==> src/rtl/ram_responder.sv <==
// ram_responder: accepts 32-bit word read/write commands and serves them
// from an external 16-bit asynchronous SRAM as two little-endian halfword beats.
// Each beat lasts WAIT_CYCLES+1 clocks. Writes insert a one-cycle gap with
// we_n high between the two halfwords.
// Optional feature: define RAM_RESPONDER_WRITE_EN to build the write path.
// Without it, ram_write is ignored, and we_n and dq_oe are tied inactive.
module ram_responder #(
  parameter int unsigned WAIT_CYCLES = 1
) (
  input  logic        clk,
  input  logic        rst_n,
  input  logic        ram_read,
  input  logic        ram_write,
  input  logic [15:0] ram_addr,
  input  logic [31:0] ram_wdata,
  output logic        ram_cack,
  output logic        ram_busy,
  output logic        ram_data_ready,
  output logic [31:0] ram_data,
  output logic [16:0] sram_addr,
  input  logic [15:0] sram_dq_in,
  output logic [15:0] sram_dq_out,
  output logic        sram_dq_oe,
  output logic        sram_oe_n,
  output logic        sram_we_n
);

  typedef enum logic [2:0] {
    IDLE,
    RD_LO,
    RD_HI
`ifdef RAM_RESPONDER_WRITE_EN
    ,
    WR_LO,
    WR_GAP,
    WR_HI
`endif
  } state_t;

  localparam logic [3:0] BEAT_LAST = 4'(WAIT_CYCLES);

  state_t      state;
  logic [3:0]  cnt;
  logic [15:0] addr_q;
  logic [15:0] rd_lo;
  logic        beat_done;

  assign beat_done = (cnt == BEAT_LAST);

`ifdef RAM_RESPONDER_WRITE_EN
  logic [15:0] wdata_hi;
`else
  // Write-side inputs have no function in the read-only build.
  logic unused_write;
  assign unused_write = ^{ram_write, ram_wdata};
  assign sram_dq_out  = '0;
  assign sram_dq_oe   = 1'b0;
  assign sram_we_n    = 1'b1;
`endif

  // Command acceptance, beat sequencing and all registered outputs.
  // Write-path registers sit under the macro so the read-only build drops them.
  always_ff @(posedge clk or negedge rst_n) begin
    if (!rst_n) begin
      state          <= IDLE;
      cnt            <= '0;
      addr_q         <= '0;
      rd_lo          <= '0;
      ram_cack       <= 1'b0;
      ram_busy       <= 1'b0;
      ram_data_ready <= 1'b0;
      ram_data       <= '0;
      sram_addr      <= '0;
      sram_oe_n      <= 1'b1;
`ifdef RAM_RESPONDER_WRITE_EN
      wdata_hi       <= '0;
      sram_dq_out    <= '0;
      sram_dq_oe     <= 1'b0;
      sram_we_n      <= 1'b1;
`endif
    end else begin
      ram_cack       <= 1'b0;
      ram_data_ready <= 1'b0;
      case (state)
        IDLE: begin
          if (ram_read) begin
            addr_q    <= ram_addr;
            sram_addr <= {ram_addr, 1'b0};
            sram_oe_n <= 1'b0;
            cnt       <= '0;
            ram_cack  <= 1'b1;
            ram_busy  <= 1'b1;
            state     <= RD_LO;
          end
`ifdef RAM_RESPONDER_WRITE_EN
          else if (ram_write) begin
            addr_q      <= ram_addr;
            wdata_hi    <= ram_wdata[31:16];
            sram_addr   <= {ram_addr, 1'b0};
            sram_dq_out <= ram_wdata[15:0];
            sram_dq_oe  <= 1'b1;
            sram_we_n   <= 1'b0;
            cnt         <= '0;
            ram_cack    <= 1'b1;
            ram_busy    <= 1'b1;
            state       <= WR_LO;
          end
`endif
        end
        RD_LO: begin
          if (beat_done) begin
            rd_lo     <= sram_dq_in;
            sram_addr <= {addr_q, 1'b1};
            cnt       <= '0;
            state     <= RD_HI;
          end else begin
            cnt <= cnt + 4'd1;
          end
        end
        RD_HI: begin
          if (beat_done) begin
            ram_data       <= {sram_dq_in, rd_lo};
            ram_data_ready <= 1'b1;
            ram_busy       <= 1'b0;
            sram_oe_n      <= 1'b1;
            state          <= IDLE;
          end else begin
            cnt <= cnt + 4'd1;
          end
        end
`ifdef RAM_RESPONDER_WRITE_EN
        WR_LO: begin
          if (beat_done) begin
            sram_we_n <= 1'b1;
            state     <= WR_GAP;
          end else begin
            cnt <= cnt + 4'd1;
          end
        end
        WR_GAP: begin
          sram_addr   <= {addr_q, 1'b1};
          sram_dq_out <= wdata_hi;
          sram_we_n   <= 1'b0;
          cnt         <= '0;
          state       <= WR_HI;
        end
        WR_HI: begin
          if (beat_done) begin
            sram_we_n      <= 1'b1;
            sram_dq_oe     <= 1'b0;
            ram_data_ready <= 1'b1;
            ram_busy       <= 1'b0;
            state          <= IDLE;
          end else begin
            cnt <= cnt + 4'd1;
          end
        end
`endif
        default: state <= IDLE;
      endcase
    end
  end

endmodule

==> config.mk <==
export PLATFORM = asap7
export DESIGN_NAME = ram_responder
export DESIGN_NICKNAME = d
export VERILOG_FILES = /design/src/rtl/ram_responder.sv
export SDC_FILE = /design/constraint.sdc
export NUM_CORES = 1
export LEC_CHECK = 0
export BUFFER_PORTS_ARGS = -buffer_cell BUFx2_ASAP7_75t_R
export CORE_MARGIN = 1.5
export CORE_UTILIZATION = 58
export CORNER = WC
export CTS_BUF_LIST = BUFx16f_ASAP7_75t_R
export CTS_CLUSTER_DIAMETER = 5
export CTS_CLUSTER_SIZE = 25
export DETAILED_ROUTE_END_ITERATION = 16
export HOLD_SLACK_MARGIN = 8.0
export MAX_ROUTING_LAYER = M5
export PLACE_DENSITY = 0.9
export SLEW_MARGIN = 20
export SYNTH_ARGS = -nofsm -noshare
export SYNTH_HDL_FRONTEND = slang
export SYNTH_SLANG_ARGS = --single-unit
==> constraint.sdc <==
# times in ps, capacitances in fF
create_clock -name clk -period 1200 [get_ports clk]
set_input_delay 180 -clock clk [delete_from_list [all_inputs] [get_ports clk]]
set_output_delay 180 -clock clk [all_outputs]
set_load 5 [all_outputs]
==> flow_metrics.py, run 1 <==
metrics = {
    "sta": {
        "min_period_over_period_pct": 44.3,
        "tightest_slew_ps": 225,
        "hold_viol": 0,
        "maxSlewViolCount": 0,
        "setup_violations": 0,
        "fin_crit_ps": 531,
        "fmax_mhz": 1880,
        "rsz0062_at_grt": "no",
        "slew_headroom_pct": 29.7,
        "fin_tns_setup_ps": 0,
        "fin_worst_skew_ps": 5.34,
    },
    "layout": {
        "final_core_util_pct": 72.2,
        "final_cell_mix": "92 x TIEHIx1, 91 x DFFASRHQNx1, 89 x BUFx2",
        "final_common_cell": "TIEHIx1",
        "instances_no_fill": 688,
        "diodes": 0,
        "drive_gt1_share_pct": 34.2,
        "post-route-cell-area_sq_um": 77.6,
        "syn_to_final_growth_pct": 21.2,
        "finalNetCount": 676,
    },
    "route": {
        "drcViolationCount": 0,
        "route.m3.wl_um": 553,
        "routedLengthm2_um": 430,
        "via_per_inst": 6.08,
        "wl_um": 1180,
        "drt-initial-drc-count": 89,
        "vias": 4181,
        "dr.pass1.iters": 3,
        "dr_wl_m4_um": 129,
        "drt-wirelength-per-cell_um": 1.72,
        "antenna_left": 0,
    },
    "global_route": {
        "grt-ovfl-total": 0,
        "grt_pass1_wl_um": 1940,
        "grt_pass1_vias": 4006,
        "gr-usage-all-layers_pct": 10.7,
        "grt_max_degree": 63,
    },
    "worst_setup_path": {
        "worstPathArrival_ps": 564,
        "critical_path.max_fanout": 32,
        "required_ps": 1233,
        "critPathLaunchType": "flip-flop",
        "path_class": "reg -> reg",
        "cp-end-kind": "flip-flop",
    },
    "placement": {
        "dp.cells": 671,
        "hpwl_um": 862,
        "portBuffers": 87,
        "gp_congestion": 0.597,
        "place_area_sq_um": 74.0,
    },
    "yosys": {
        "yosysSeqAreaShare_pct": 53.9,
        "yosysTopAreaCellShare_pct": 53.9,
        "avgSynthCellArea_sq_um": 0.147,
        "synth.largest_area_cell": "DFFASRHQNx1",
        "dominantRegCellSynth": "DFFASRHQNx1",
        "async_reset_ff_share_pct": 100,
        "ys_ff_latch": 91,
        "synth_area_leaders": "DFFASRHQNx1 54%, AO21x1 7.2%, OA21x2 5.7%, INVx1 5.0%, NAND2x1 4.6%",
        "ys_types": 32,
        "synthCells": 436,
        "synth_warnings": 1,
        "synth_area_sq_um": 64.0,
    },
    "die": {
        "die_x_um": 13.5,
        "die_h_um": 13.5,
        "rows": 38,
        "initial_core_util_pct": 59.5,
        "core_sq_um": 107,
        "ios": 139,
        "dieArea_sq_um": 182,
    },
    "clocking": {
        "root_buffer": "BUFx16f",
        "clock_sinks": 91,
        "htree_levels": 3,
        "ctsHoldBuffers": 0,
        "numCtsBuffers": 9,
        "ctsResizeCount": 0,
        "cts_buffer_depth": 2,
        "clk_latency_ps": 66,
        "cts.clk_slew.worst_paths_ps": 17,
        "cts_setup_buffers": 0,
        "cts_tree": "done",
    },
    "outcome": {
        "status": "completed",
    },
    "power": {
        "powerDensity_mw_per_mm2": 5010,
        "fin_total_pwr_mw": 0.389,
        "power.leakage_nw": 750,
        "ir_drop_mv": 2.37,
    },
    "hold_path": {
        "hp-class": "reg -> reg",
    },
    "job": {
        "drv_cap": 0,
    },
}
==> registers in the layout, summed over array words and instances, names as in the netlist <==
register	flops
ram_data	32
sram_addr	17
addr_q	16
rd_lo	16
cnt	4
state	2
ram_busy	1
ram_cack	1
ram_data_ready	1
sram_oe_n	1
==> logic make-up after synthesis <==
kind of cell,Yosys count,synth area share (%)
other cells,2,0.137
simple gates,114,17.4
xor+xnor,2,0.501
compound gates,109,16.5
buf+inv,118,11.5
flops,91,53.9
==> stage by stage <==
| stage | setup WS (ps) | hold WS [ps] |
|---|---|---|
| floorplan | 804 | 99.1 |
| global placement | 597 | 102 |
| detailed placement | 591 | 102 |
| CTS | 605 | 102 |
| global route | 654 | 104 |
| finish | 669 | 103 |
==> layout make-up <==
type | count | area (sq um)
Clock inverter | 6 | 0.408
Tap cell | 76 | 2.22
Inverter | 77 | 3.53
Sequential cell | 91 | 34.5
Clock buffer | 9 | 2.89
Tie cell | 109 | 4.77
Fill cell | 498 | 29.9
Multi-Input combinational cell | 225 | 22.0
Timing Repair Buffer | 95 | 7.23
==> metal layers <==
metal	track usage, %	part of all wire, %	up-vias
M6	-	0	0
M4	3.41	11	58
M1	-	-	1565
M7	-	0	-
M3	15.5	47	302
M5	3.39	5.6	0
M2	18.3	36	2256
==> report_power, final <==
group	switching [mW]	leakage [nW]	internal, mW	total (mW)
Combinational	0.105	466	0.0799	0.185
Sequential	0.0172	215	0.118	0.135
Clock	0.0270	69.3	0.0415	0.0685
Total	0.149	750	0.239	0.389
==> critical path, cell delays in order, from the launching register on <==
cell and delay (ps):
DFFASRHQNx1 84, BUFx2 82, NAND3x1 69, BUFx6f 47
OA31x2 125, OA21x2 72
==> Yosys cell counts (2+ instances only) <==
library cell	count
DFFASRHQNx1	91
BUFx2	28
NAND3x1	2
AO21x2	16
BUFx3	5
BUFx6f	5
AND2x4	16
AND2x2	19
BUFx12f	2
AND3x1	17
NOR2x1	17
OA21x2	36
AND4x1	2
INVx1	73
AO21x1	53
OR3x1	3
NAND2x1	34
INVx2	2
OAI21x1	2
==> worst paths after layout <==
check,from,endpoint,slack (ps),cells past startpoint
worst max-delay path,state[1]$_DFFE_PN0P_,sram_addr[4]$_DFFE_PN0P_,669,5
worst min-delay path,addr_q[1]$_DFFE_PN0P_,addr_q[1]$_DFFE_PN0P_,103,2
worst max register to register,state[1]$_DFFE_PN0P_,sram_addr[4]$_DFFE_PN0P_,669,5
worst min register to register,addr_q[1]$_DFFE_PN0P_,addr_q[1]$_DFFE_PN0P_,103,2
max in group asynchronous,rst_n,sram_addr[8]$_DFFE_PN0P_,833,2
min in group asynchronous,rst_n,ram_data[11]$_DFFE_PN0P_,160,1
(Power assumes the default switching activity.)
==> run 2: changes to the inputs <==
--- a/config.mk
+++ b/config.mk
@@ -7,7 +7,7 @@
 export LEC_CHECK = 0
 export BUFFER_PORTS_ARGS = -buffer_cell BUFx2_ASAP7_75t_R
 export CORE_MARGIN = 1.5
-export CORE_UTILIZATION = 58
+export CORE_UTILIZATION = 48
 export CORNER = WC
 export CTS_BUF_LIST = BUFx16f_ASAP7_75t_R
 export CTS_CLUSTER_DIAMETER = 5
@@ -15,7 +15,7 @@
 export DETAILED_ROUTE_END_ITERATION = 16
 export HOLD_SLACK_MARGIN = 8.0
 export MAX_ROUTING_LAYER = M5
-export PLACE_DENSITY = 0.9
+export PLACE_DENSITY = 0.8
 export SLEW_MARGIN = 20
 export SYNTH_ARGS = -nofsm -noshare
 export SYNTH_HDL_FRONTEND = slang
==> constraint.sdc (replaced) <==
# times in ps, capacitances in fF
create_clock -name clk -period 470 [get_ports clk]
set_input_delay 70.5 -clock clk [delete_from_list [all_inputs] [get_ports clk]]
set_output_delay 70.5 -clock clk [all_outputs]
set_load 5 [all_outputs]
==> flow_metrics.py, run 2 (synthesized netlist as in run 1, its figures left out) <==
metrics = {
    "layout": {
        "multiInputGateArea_sq_um": 22.0,
        "diodes": 0,
        "regMostFlops": "ram_data",
        "largest_register_ffs": 32,
        "final_common_cell": "BUFx2",
        "final_cell_mix": "96 x BUFx2, 92 x TIEHIx1, 91 x DFFASRHQNx1",
        "final_core_util_pct": 60.0,
        "register_area_sq_um": 34.5,
        "reg_top3": "ram_data x32, sram_addr x17",
        "fillers": 688,
        "drive_gt1_share_pct": 34.4,
        "finalNetCount": 683,
        "syn_to_final_growth_pct": 22.2,
    },
    "sta": {
        "min_period_over_period_pct": 92.4,
        "fin_worst_skew_ps": 4.64,
        "tightest_slew_ps": 219,
        "slew_headroom_pct": 31.7,
        "fin_crit_ps": 434,
        "fmax_mhz": 2300,
        "fin_tns_setup_ps": 0,
        "rsz0062_at_grt": "no",
        "hold_viol": 0,
        "holdWs_ps": 40.0,
        "setup_violations": 0,
        "maxSlewViolCount": 0,
    },
    "global_route": {
        "grt_pass1_wl_um": 1970,
        "grt_max_degree": 58,
        "gr-usage-all-layers_pct": 9.44,
        "grt-ovfl-total": 0,
        "grt_pass1_vias": 4043,
    },
    "clocking": {
        "ctsResizeCount": 0,
        "clk_latency_ps": 65,
        "cts.clk_slew.worst_paths_ps": 16,
        "cts_buffer_depth": 2,
        "cts_tree": "done",
        "cts_setup_buffers": 0,
        "ctsHoldBuffers": 0,
        "numCtsBuffers": 9,
        "clock_sinks": 91,
        "root_buffer": "BUFx16f",
        "htree_levels": 3,
    },
    "placement": {
        "portBuffers": 87,
        "hpwl_um": 876,
        "gp_congestion": 0.566,
    },
    "die": {
        "die_x_um": 14.5,
        "initial_core_util_pct": 49.1,
        "rows": 42,
        "dieArea_sq_um": 212,
        "core_sq_um": 130,
        "die_h_um": 14.5,
        "ios": 139,
    },
    "power": {
        "seq_power_share_pct": 34.5,
        "ir_drop_mv": 3.92,
        "p_switching_mw": 0.379,
        "p_int_mw": 0.613,
        "power.leakage_nw": 755,
        "power.share.clock_pct": 17.4,
        "powerDensity_mw_per_mm2": 12700,
        "switching_share_pct": 38.2,
        "comb_power_share_pct": 48.1,
        "fin_total_pwr_mw": 0.993,
    },
    "worst_setup_path": {
        "cpPeakStageDelay_ps": 101,
        "crit_top_cell": "BUFx2",
        "required_ps": 524,
        "cp-end-kind": "flip-flop",
        "critical_path.max_fanout": 19,
        "path_class": "reg -> reg",
        "cp_slowest_cell": "DFFASRHQNx1",
        "path_cells": "BUFx2 -> NAND3x1 -> BUFx2 -> INVx3 -> AND2x2 -> AO21x1",
        "critPathLaunchType": "flip-flop",
        "worstPathArrival_ps": 489,
    },
    "job": {
        "drv_cap": 0,
    },
    "route": {
        "dr.pass1.iters": 3,
        "dr_wl_m4_um": 110,
        "via_per_inst": 5.90,
        "routedLengthm2_um": 471,
        "drt-initial-drc-count": 123,
        "route.m3.wl_um": 569,
        "antenna_left": 0,
        "vias": 4149,
        "drt-wirelength-per-cell_um": 1.73,
        "wl_um": 1220,
        "drcViolationCount": 0,
    },
    "hold_path": {
        "hp-class": "in -> reg",
    },
    "outcome": {
        "status": "completed",
    },
}
## run 2: per-layer routing
metal	track usage [%]	vias up	part of all wire (%)
M7	-	-	0
M6	-	0	0
M5	3.41	0	5.5
M1	-	1579	-
M2	16.6	2247	39
M4	2.11	64	9.0
M3	13.6	259	47
## run 2: worst paths after layout
check | endpoint | start | slack (ps) | depth (start not counted)
max | addr_q[9]$_DFFE_PN0P_ | state[0]$_DFFE_PN0P_ | 36 | 6
min | rd_lo[1]$_DFFE_PN0P_ | sram_dq_in[1] | 40 | 2
max reg2reg | addr_q[9]$_DFFE_PN0P_ | state[0]$_DFFE_PN0P_ | 36 | 6
min reg2reg | addr_q[13]$_DFFE_PN0P_ | addr_q[13]$_DFFE_PN0P_ | 103 | 2
max in group asynchronous | ram_data_ready$_DFF_PN0_ | rst_n | 269 | 2
min in group asynchronous | ram_data[9]$_DFFE_PN0P_ | rst_n | 43 | 1
## run 2: final cells by class
cell class              count  area share (%)
inverters                  77            4.53
repair buffers            102            9.86
well taps                  84            3.13
clock buffers               9            3.69
flip-flops and latches     91            44.1
clock inverters             6           0.429
multi-input cells         225            28.2
tie cells                 109            6.09
## run 2: metrics by stage
step	instances	area (sq um)	setup WS, ps
after floorplan	543	68.7	77.3
after global placement	688	75.0	31.3
after detailed placement	688	75.0	24.2
after CTS	703	78.2	19.3
after global routing	703	78.2	15.6
final	703	78.2	35.6
## run 2: power by group through the flow
stage / Clock, mW / Sequential [mW] / Combinational (mW)
finish: 0.173 / 0.342 / 0.478
global route: 0.181 / 0.347 / 0.502
global placement: 0 / 0.344 / 0.473
CTS: 0.174 / 0.343 / 0.481
detailed placement: 0 / 0.345 / 0.479
floorplan: 0 / 0.340 / 0.397
## run 2: critical path, delay by kind of cell (launching register included)
| family | cells | cell delay, ps |
|---|---|---|
| simple gates | 2 | 82 |
| buf+inv | 3 | 201 |
| compound gates | 1 | 34 |
| flops | 1 | 101 |
==> run 3: changes to the inputs <==
==> config.mk (replaced) <==
export PLATFORM = asap7
export DESIGN_NAME = ram_responder
export DESIGN_NICKNAME = d
export VERILOG_FILES = /design/src/rtl/ram_responder.sv
export SDC_FILE = /design/constraint.sdc
export NUM_CORES = 1
export LEC_CHECK = 0
export CORE_MARGIN = 1.5
export CORE_UTILIZATION = 57
export CORNER = WC
export CTS_BUF_LIST = BUFx16f_ASAP7_75t_R
export CTS_CLUSTER_DIAMETER = 5
export CTS_CLUSTER_SIZE = 25
export DETAILED_ROUTE_END_ITERATION = 16
export DONT_BUFFER_PORTS = 1
export HOLD_SLACK_MARGIN = 8.0
export MAX_ROUTING_LAYER = M5
export PLACE_DENSITY = 0.8
export SYNTH_ARGS = -nofsm -noshare
export SYNTH_HDL_FRONTEND = slang
export SYNTH_SLANG_ARGS = --single-unit
==> flow_metrics.py, run 3 (synthesized netlist as in run 1, its figures left out) <==
metrics = {
    "global_route": {
        "gr-usage-all-layers_pct": 10.2,
        "grt_pass1_wl_um": 1850,
        "grt-ovfl-total": 0,
        "grt_pass1_vias": 3693,
        "grt_max_degree": 92,
    },
    "layout": {
        "largest_register_ffs": 32,
        "regMostFlops": "ram_data",
        "final_core_util_pct": 65.9,
        "final_common_cell": "TIEHIx1",
        "syn_to_final_growth_pct": 11.9,
        "reg_top3": "ram_data x32, sram_addr x17",
        "drive_gt1_share_pct": 23.6,
        "diodes": 0,
        "final_cell_mix": "92 x TIEHIx1, 91 x DFFASRHQNx1, 76 x INVx1",
        "finalNetCount": 593,
    },
    "route": {
        "via_per_inst": 6.22,
        "vias": 3770,
        "dr.pass1.iters": 4,
        "routedLengthm2_um": 405,
        "antenna_left": 0,
        "wl_um": 1160,
        "dr_wl_m4_um": 140,
        "route.m3.wl_um": 508,
        "drcViolationCount": 0,
        "drt-wirelength-per-cell_um": 1.91,
        "drt-initial-drc-count": 85,
    },
    "job": {
        "drv_cap": 0,
    },
    "worst_setup_path": {
        "cp-end-kind": "flip-flop",
        "rr_startpoint": "cnt[3]$_DFFE_PN0P_",
        "cpPeakStageDelay_ps": 110,
        "rr_worst_depth": 6,
        "required_ps": 501,
        "r2r_slack_ps": 24,
        "path_class": "reg -> reg",
        "worstPathArrival_ps": 477,
        "path_cells": "AND3x2 -> NAND2x2 -> OR3x2 -> INVx8 -> AND2x4 -> AO21x2",
        "critical_path.max_fanout": 51,
        "critPathLaunchType": "flip-flop",
        "cp_slowest_cell": "DFFASRHQNx1",
        "r2r-end": "ram_data[25]$_DFFE_PN0P_",
    },
    "clocking": {
        "clk_latency_ps": 64,
        "cts_tree": "done",
        "cts_setup_buffers": 0,
        "root_buffer": "BUFx16f",
        "clock_sinks": 91,
        "htree_levels": 3,
        "numCtsBuffers": 9,
        "cts_buffer_depth": 2,
        "cts.clk_slew.worst_paths_ps": 17,
    },
    "die": {
        "ios": 139,
        "initial_core_util_pct": 58.9,
        "die_h_um": 13.6,
        "die_x_um": 13.6,
        "dieArea_sq_um": 185,
        "rows": 38,
        "core_sq_um": 109,
    },
    "sta": {
        "rsz0062_at_grt": "no",
        "fin_crit_ps": 446,
        "hold_viol": 0,
        "fmax_mhz": 2240,
        "slew_headroom_pct": 46.0,
        "fin_tns_setup_ps": 0,
        "tightest_slew_ps": 173,
        "min_period_over_period_pct": 94.9,
        "setup_violations": 0,
        "fin_worst_skew_ps": 4.50,
        "maxSlewViolCount": 0,
    },
    "hold_path": {
        "hp-class": "in -> reg",
        "hold_end": "rd_lo[2]$_DFFE_PN0P_",
        "whs_path_depth": 1,
        "hold_path.startpoint": "sram_dq_in[2]",
    },
    "outcome": {
        "status": "completed",
    },
    "placement": {
        "portBuffers": 0,
        "gp_congestion": 0.577,
        "hpwl_um": 820,
    },
    "power": {
        "power.leakage_nw": 666,
        "ir_drop_mv": 6.23,
        "powerDensity_mw_per_mm2": 13100,
    },
}
[run 3: cell type report]
class / count / area [sq um]
clock buffers: 9 / 2.89
clock inverters: 7 / 0.452
fillers: 596 / 37.0
inverters: 77 / 3.53
multi-input cells: 225 / 22.1
flip-flops and latches: 91 / 34.5
well taps: 76 / 2.22
tie cells: 109 / 4.77
repair buffers: 12 / 1.20
[run 3: routing by layer]
layer | vias to the layer above | track usage, % | part of all wire (%)
M3 | 274 | 14.6 | 44
M6 | 0 | - | 0
M5 | 0 | 4.11 | 8.7
M2 | 2028 | 17.2 | 35
M7 | - | - | 0
M1 | 1400 | - | -
M4 | 68 | 3.05 | 12
[run 3: where the power goes]
part	internal, mW	total [mW]	switching, mW
registers	0.301	0.344	0.0424
clock network	0.107	0.177	0.0700
logic	0.163	0.418	0.255
total	0.571	0.939	0.367
[run 3: metrics by stage]
step / cells / hold WS [ps] / worst slack [ps] / cell area, sq um / total power [mW]
2_1_floorplan: 543 / 27.7 / 77.3 / 68.7 / 0.737
3_3_place_gp: 588 / 45.2 / 18.5 / 68.0 / 0.755
3_5_place_dp: 588 / 44.8 / 11.2 / 68.0 / 0.763
4_1_cts: 605 / 9.83 / 8.18 / 71.5 / 0.944
5_1_grt: 606 / 8.28 / 9.09 / 71.6 / 0.973
6_report: 606 / 11.1 / 23.9 / 71.6 / 0.939
[run 3: critical path, delay by kind of cell (launching register included)]
| kind | cells | cell delay, ps |
|---|---|---|
| flip-flops | 1 | 110 |
| buffers and inverters | 1 | 42 |
| AND/OR/NAND/NOR | 4 | 208 |
| AO/OA/AOI/OAI | 1 | 23 |
[run 3: worst max path at each step]
stage | start | end | slack [ps] | cells past startpoint
after floorplan | cnt[1]$_DFFE_PN0P_ | ram_data[25]$_DFFE_PN0P_ | 77 | 8
after global placement | cnt[3]$_DFFE_PN0P_ | cnt[1]$_DFFE_PN0P_ | 18 | 6
after detailed placement | cnt[3]$_DFFE_PN0P_ | cnt[1]$_DFFE_PN0P_ | 11 | 6
after CTS | cnt[3]$_DFFE_PN0P_ | cnt[1]$_DFFE_PN0P_ | 8 | 6
after global routing | cnt[3]$_DFFE_PN0P_ | ram_data[25]$_DFFE_PN0P_ | 9 | 6
final | cnt[3]$_DFFE_PN0P_ | ram_data[25]$_DFFE_PN0P_ | 24 | 6
[run 3: what timing repair did]
action / in CTS / in global routing
hold buffers: 1 / 1
endpoints found under the hold margin: 91 / 1
endpoints found under the setup margin: 0 / 5
